File: config.mk
export PLATFORM = ihp-sg13g2
export DESIGN_NAME = shifter
export DESIGN_NICKNAME = d
export VERILOG_FILES = /design/src/rtl/shifter.sv
export SDC_FILE = /design/constraint.sdc
export NUM_CORES = 1
export LEC_CHECK = 0
export ABC_AREA = 1
export BUFFER_PORTS_ARGS = -buffer_cell sg13g2_buf_2
export CORE_ASPECT_RATIO = 0.5
export CORE_MARGIN = 20
export CORE_UTILIZATION = 40
export CTS_BUF_LIST = sg13g2_buf_4
export CTS_CLUSTER_SIZE = 7
export DETAILED_ROUTE_END_ITERATION = 7
export PLACE_DENSITY = 0.64
export SLEW_MARGIN = 20
export SYNTH_ARGS = -nofsm -noshare
export SYNTH_HDL_FRONTEND = slang
export SYNTH_SLANG_ARGS = --single-unit
File: constraint.sdc
create_clock -name clk -period 2.7 [get_ports clk]
set_input_delay 0.54 -clock clk [delete_from_list [all_inputs] [get_ports clk]]
set_output_delay 0.54 -clock clk [all_outputs]
set_load 0.02 [all_outputs]
File: src/rtl/shifter.sv
// shifter: four-channel waveform mixer. Each 8-bit channel pattern is latched
// at frame start and played back MSB first, one bit every STEP_DIV clocks.
// The active channels are summed into a saturating 8-bit amplitude.
module shifter #(
  parameter int unsigned STEP_DIV = 4,
  parameter int unsigned AMP      = 63
) (
  input  logic       clk,
  input  logic       rst_n,
  input  logic [7:0] Chl1,
  input  logic [7:0] Chl2,
  input  logic [7:0] Chl3,
  input  logic [7:0] Chl4,
  output logic [7:0] sound_out
);

  localparam int unsigned DW = (STEP_DIV > 1) ? $clog2(STEP_DIV) : 1;

  logic [DW-1:0] div;
  logic [2:0]    phase;
  logic [7:0]    shadow1, shadow2, shadow3, shadow4;
  logic          frame;
  logic [7:0]    sel1, sel2, sel3, sel4;
  logic [2:0]    n;
  logic [15:0]   sum;

  assign frame = (phase == 3'd0) && (div == '0);

  // Step divider and bit-phase counter; phase advances on each divider wrap
  always_ff @(posedge clk or negedge rst_n) begin
    if (!rst_n) begin
      div   <= '0;
      phase <= '0;
    end else if (div == DW'(STEP_DIV - 1)) begin
      div   <= '0;
      phase <= phase + 3'd1;
    end else begin
      div   <= div + DW'(1);
    end
  end

  // Latch the channel patterns once per frame so mid-frame changes are ignored
  always_ff @(posedge clk or negedge rst_n) begin
    if (!rst_n) begin
      shadow1 <= '0;
      shadow2 <= '0;
      shadow3 <= '0;
      shadow4 <= '0;
    end else if (frame) begin
      shadow1 <= Chl1;
      shadow2 <= Chl2;
      shadow3 <= Chl3;
      shadow4 <= Chl4;
    end
  end

  // Pick the live inputs on the frame-start clock so phase 0 of a new frame
  // already uses the new pattern, then count the active bits at this phase
  always_comb begin
    sel1 = frame ? Chl1 : shadow1;
    sel2 = frame ? Chl2 : shadow2;
    sel3 = frame ? Chl3 : shadow3;
    sel4 = frame ? Chl4 : shadow4;
    n    = 3'(sel1[3'd7 - phase]) + 3'(sel2[3'd7 - phase])
         + 3'(sel3[3'd7 - phase]) + 3'(sel4[3'd7 - phase]);
    sum  = 16'(n) * 16'(AMP);
  end

  // Registered, saturating mix output
  always_ff @(posedge clk or negedge rst_n) begin
    if (!rst_n) begin
      sound_out <= '0;
    end else begin
      sound_out <= (sum > 16'd255) ? 8'hFF : sum[7:0];
    end
  end

endmodule

======== After elaboration in Yosys (flattened, before gate mapping) ========
Index checks and enable logic that the tools add are counted.
storage, ports and cells
  input bits .............................. 34
  flip-flop bits (word level) ............. 45
cells by class
  reduce and logical (&&, ||, !) cells .... 3
  add/subtract/negate cells ............... 6
  $mul .................................... 1
  order comparisons ....................... 2
  eq/ne operators ......................... 1
  muxes and demuxes ....................... 14
operators with widths
  operator             count
  $mux 8               5
  $bmux 1 s3           4
  $gt 9x8->1 const B   1
  $mul 3x6->9 const B  1
  $lt 3x4->1 const B   1
  $mux 1               4
  $add 2x1->3          1
  $add 3x1->3          1
  $add 3x1->3 const B  1
  $logic_not 3->1      1
  $sub 3x3->3 const A  1
  $add 1x1->2          1
  $add 2x1->2 const B  1
  $eq 2x2->1 const B   1
  $logic_not 2->1      1
  $mux 2               1
  $logic_and 1x1->1    1

======== Logic depth before layout (Yosys ltp) ========
  word-level depth ........................ 11
  mapped depth ............................ 14
  depth with buffers taken out ............ 13

======== Least setup slack after synthesis ========
OpenSTA, ideal clock, no wires.
  kind .................................... reg-to-reg
  start ................................... register phase[2]
  end ..................................... register sound_out[1]
  path slack .............................. 1,296 ps
  buffers on the path ..................... 2
  stages on the path, launching flop included .. 10
  arrival ................................. 1,285 ps
  library setup time ...................... 119 ps
  path through ............................ dfrbpq_1 > nor3_2 > nand2_2 > buf_4 > buf_2 > o21ai_1 > o21ai_1 > o21ai_1 > nand4_1 > nor2b_1
on the way
  longest elaborated chain between the ends .. 11
  elaborated cells between the ends (all ways) .. 21
  classes of those cells .................. add/sub: 4; mul: 1; order compare: 1; mux: 13; reduce/logical: 2
ends and longest elaborated chain
  item                                                 line  RTL
  start, declared                                      20    logic [2:0] phase;
  start signal, assigned                               36    phase <= phase + 3'd1;
  branches (longest 7 deep; another with $sub 3x3->3)  --
  $add 3x1->3 (*)                                      65    + 3'(sel3[3'd7 - phase]) + 3'(sel4[3'd7 - phase]);
  $mul 3x6->9 (*)                                      66    sum = 16'(n) * 16'(AMP);
  $gt 9x8->1                                           74    sound_out <= (sum > 16'd255) ? 8'hFF : sum[7:0];
  $mux 8 (*)                                           74
  end signal, assigned                                 74
  end, declared                                        14    output logic [7:0] sound_out
Every way passes the cells marked *. The select of a mux whose other input is x is not followed.
A chain may end at the register's enable or synchronous reset.

======== Worst setup path in the final report ========
  start ................................... register phase[2]
  end ..................................... register sound_out[1]
on the way
  longest elaborated chain between the ends .. 11
  elaborated cells between the ends (all ways) .. 21
  classes of those cells .................. add/sub: 4; mul: 1; order compare: 1; mux: 13; reduce/logical: 2
ends and longest elaborated chain
  item                              line  RTL
  $logic_not 3->1 (*)               27    assign frame = (phase == 3'd0) && (div == '0);
  $logic_and 1x1->1 (*)             27
  $mux 8 (*)                        --
  via sel2[3]                       23    logic [7:0] sel1, sel2, sel3, sel4;
  $bmux 1 s3 (*)                    64    n = 3'(sel1[3'd7 - phase]) + 3'(sel2[3'd7 - phase])
  $mux 1 (not written as such) (*)  64
  $add 1x1->2 (*)                   64
  $add 2x1->3 (*)                   65
  $add 3x1->3 (*)                   65
  $mul 3x6->9 (*)                   66
  $gt 9x8->1                        74
  $mux 8 (*)                        74
Mark *: on every way through the listed nets, which the timed path passes. The rest lies on a longest branch. The select of a mux whose other input is x is not followed.

==> reports/qor.csv <==
stage,metric,value,unit
timing,slew_headroom,89.1,%
die,io_pins,42,
synthesis,ys_seq_elements,42,
timing,tightest_slew,0.274,ns
cts,post_cts_resized,0,
grt,gr-usage-all-layers,4.70,%
timing,fin_tns_setup,0,ns
cts,clock_sinks,42,
routing,dr.pass1.iters,4,
cts,clk-insertion-delay-late,0.23,ns
synthesis,yosysWarnings,1,
cts,cts_setup_buffers,0,
power,p_per_area,284,nW/µm²
die,die_area,18900,µm²
die,core_area,8670,µm²
die,die_x,175,µm
grt,grt_pass1_vias,1560,
timing,period_share,66.4,%
die,taps,0,
routing,wl_per_cell,23.6,µm
synthesis,synth_nets,233,
routing,antenna_left,0,
routing,totalWireLength,6110,µm
cells_and_area,area_delta_synth_final,14.1,%
critical_path,cp-end-kind,flop,
synthesis,ys_types,27,
timing,slew_violations,0,
cells_and_area,final_nets,289,
placement,place_hpwl,4870,µm
cts,numCtsBuffers,9,
critical_path,startpoint_type,flop,
timing,fin_ws,0.907,ns
status,status,"finished, final reports clean",
cells_and_area,finish.utilization,48.1,%
grt,grt_use_metal3,7.92,%
timing,skew,0.00548,ns
die,initial_core_util,42.2,%
cts,htreeDepth,3,
grt,grt.overflow.total,0,
grt,gr-usage-metal4,0,%
grt,grt_pass1_wl,9780,µm
placement,place_congestion,0.493,
critical_path,crit_arrival,1.90,ns
grt,grt_antenna_before_repair,0,
routing,avgViaCountPerCell,5.66,
timing,setup_viol,0,
job,drv_cap,0,
cts,cts_tree,done,
cells_and_area,drive_gt1_share,20.5,%
placement,portBuffers,41,
synthesis,yosys-top-cells-area,"dfrbpq_1 (56%), mux2_1 (11%), nand3_1 (7.9%)",
die,dieHeight,108,µm
power,ir_drop,0.00215,V
grt,grt_max_degree,9,
cts,clk_pin_slew_worst_paths,0.04,ns
die,num_rows,17,
grt,busiest_layer,Metal2,
routing,num_vias,1467,
timing,min_period,1.79,ns
cts,root_buffer,buf_4,
synthesis,synth_top_area_share,56.3,%
routing,drc,0,
worst_hold_path,min_path_type,reg2reg,
critical_path,path_class,reg2reg,
routing,first_iter_violations,78,
critical_path,crit_required,2.81,ns
synthesis,synth.largest_area_cell,dfrbpq_1,
timing,hold_viol,0,
timing,rsz0062_at_grt,false,
grt,use_metal2,11.4,%
critical_path,path_max_fanout,8,
timing,fmax,558,MHz
synthesis,synth_seq_area_share,56.3,%
synthesis,synth_area,3660,µm²
cts,cts_max_path_buffers,2,
power,power.leakage,301,nW
cts,hold_buffers,0,
placement,place_ws,0.990,ns
timing,drv_fanout,0,
synthesis,synth.avg_cell_area,18.4,µm²
synthesis,synthCells,199,
cells_and_area,diodes,0,
## critical path, stage by stage, from the launching register on
cell and delay [ns]:
dfrbpq_1 0.25, nor3_2 0.18, nand2_2 0.11, buf_1 0.15, buf_1 0.18, o21ai_1 0.17
nand2_1 0.09, nand3_1 0.05, nand2_1 0.10, inv_1 0.07, nand3_1 0.09, nand2_1 0.09
a21oi_1 0.08, nor2b_1 0.06
## per-stage QoR
stage,cells,cell area (µm²),hold WS (ns),total power [mW]
after floorplan,199,3660,0.270,0.893
after global placement,244,4010,0.290,0.929
after detailed placement,244,4010,0.289,0.931
after CTS,259,4170,0.305,1.19
after global routing,259,4170,0.324,1.23
final,259,4170,0.308,1.19
## cells in the final DEF, fill, tap and decap left out, drive strengths merged
master  Yosys  final
a21o        1      1
a21oi       3      3
a22oi       1      1
and2        3      3
and3        3      3
and4        1      1
buf        12     66
dfrbpq     42     42
inv        20     26
mux2       23     23
nand2      27     27
nand2b      4      4
nand3      32     32
nand3b      3      3
nand4       2      2
nor2        6      6
nor2b       2      2
nor3        2      2
o21ai       8      8
xnor2       2      2
xor2        2      2
## cells in the mapped netlist, drive strengths merged
cell type,number
xor2,2
nand4,2
a22oi,1
nand3,32
dfrbpq,42
inv,20
nand3b,3
and4,1
and2,3
nand2b,4
buf,12
nand2,27
nor2b,2
nor2,6
and3,3
xnor2,2
o21ai,8
mux2,23
a21o,1
nor3,2
a21oi,3
## state kept, by name, summed over array words and instances, names as in the netlist
register and cells:
shadow1 8, sound_out 5, shadow4 8, shadow2 8, div 2, shadow3 8
phase 3
## kinds of logic (layout without fill, tap and decap cells)
| family | count (synthesis) | after routing | synth area share, % |
|---|---|---|---|
| simple gates | 85 | 85 | 20.7 |
| flops | 42 | 42 | 56.3 |
| buf+inv | 32 | 92 | 6.70 |
| mux | 23 | 23 | 11.4 |
| compound gates | 13 | 13 | 3.37 |
| xor+xnor | 4 | 4 | 1.59 |
## final timing paths
path	start	end	slack (ns)	cells after the start
max	phase[2]	sound_out[1]	0.91	13
min	div[0]	div[0]	0.31	1
max reg2reg	phase[2]	sound_out[1]	0.91	13
min reg2reg	div[0]	div[0]	0.31	1
max in group asynchronous	rst_n	shadow2[4]	1.47	4
min in group asynchronous	rst_n	shadow3[3]	0.48	1
## layer usage
| layer | wire, µm | part of all wire, % |
|---|---|---|
| Metal4 | 59 | 0.97 |
| Metal3 | 2860 | 47 |
| Metal5 | 0 | 0 |
| Metal2 | 3180 | 52 |
## area by class of cell
type	instances	area, µm²
fillers	523	4490
flip-flops and latches	42	2060
multi-input cells	125	1360
repair buffers	57	488
clock buffers	9	131
inverters	20	109
clock inverters	6	32.7
## report_power, final
group          internal (mW)  total (mW)  switching, mW
Clock                  0.129       0.264          0.135
Sequential             0.848       0.855        0.00716
Combinational         0.0332      0.0654         0.0322
Total                   1.01        1.19          0.175
No activity file was read; power rests on OpenSTA's default activity.
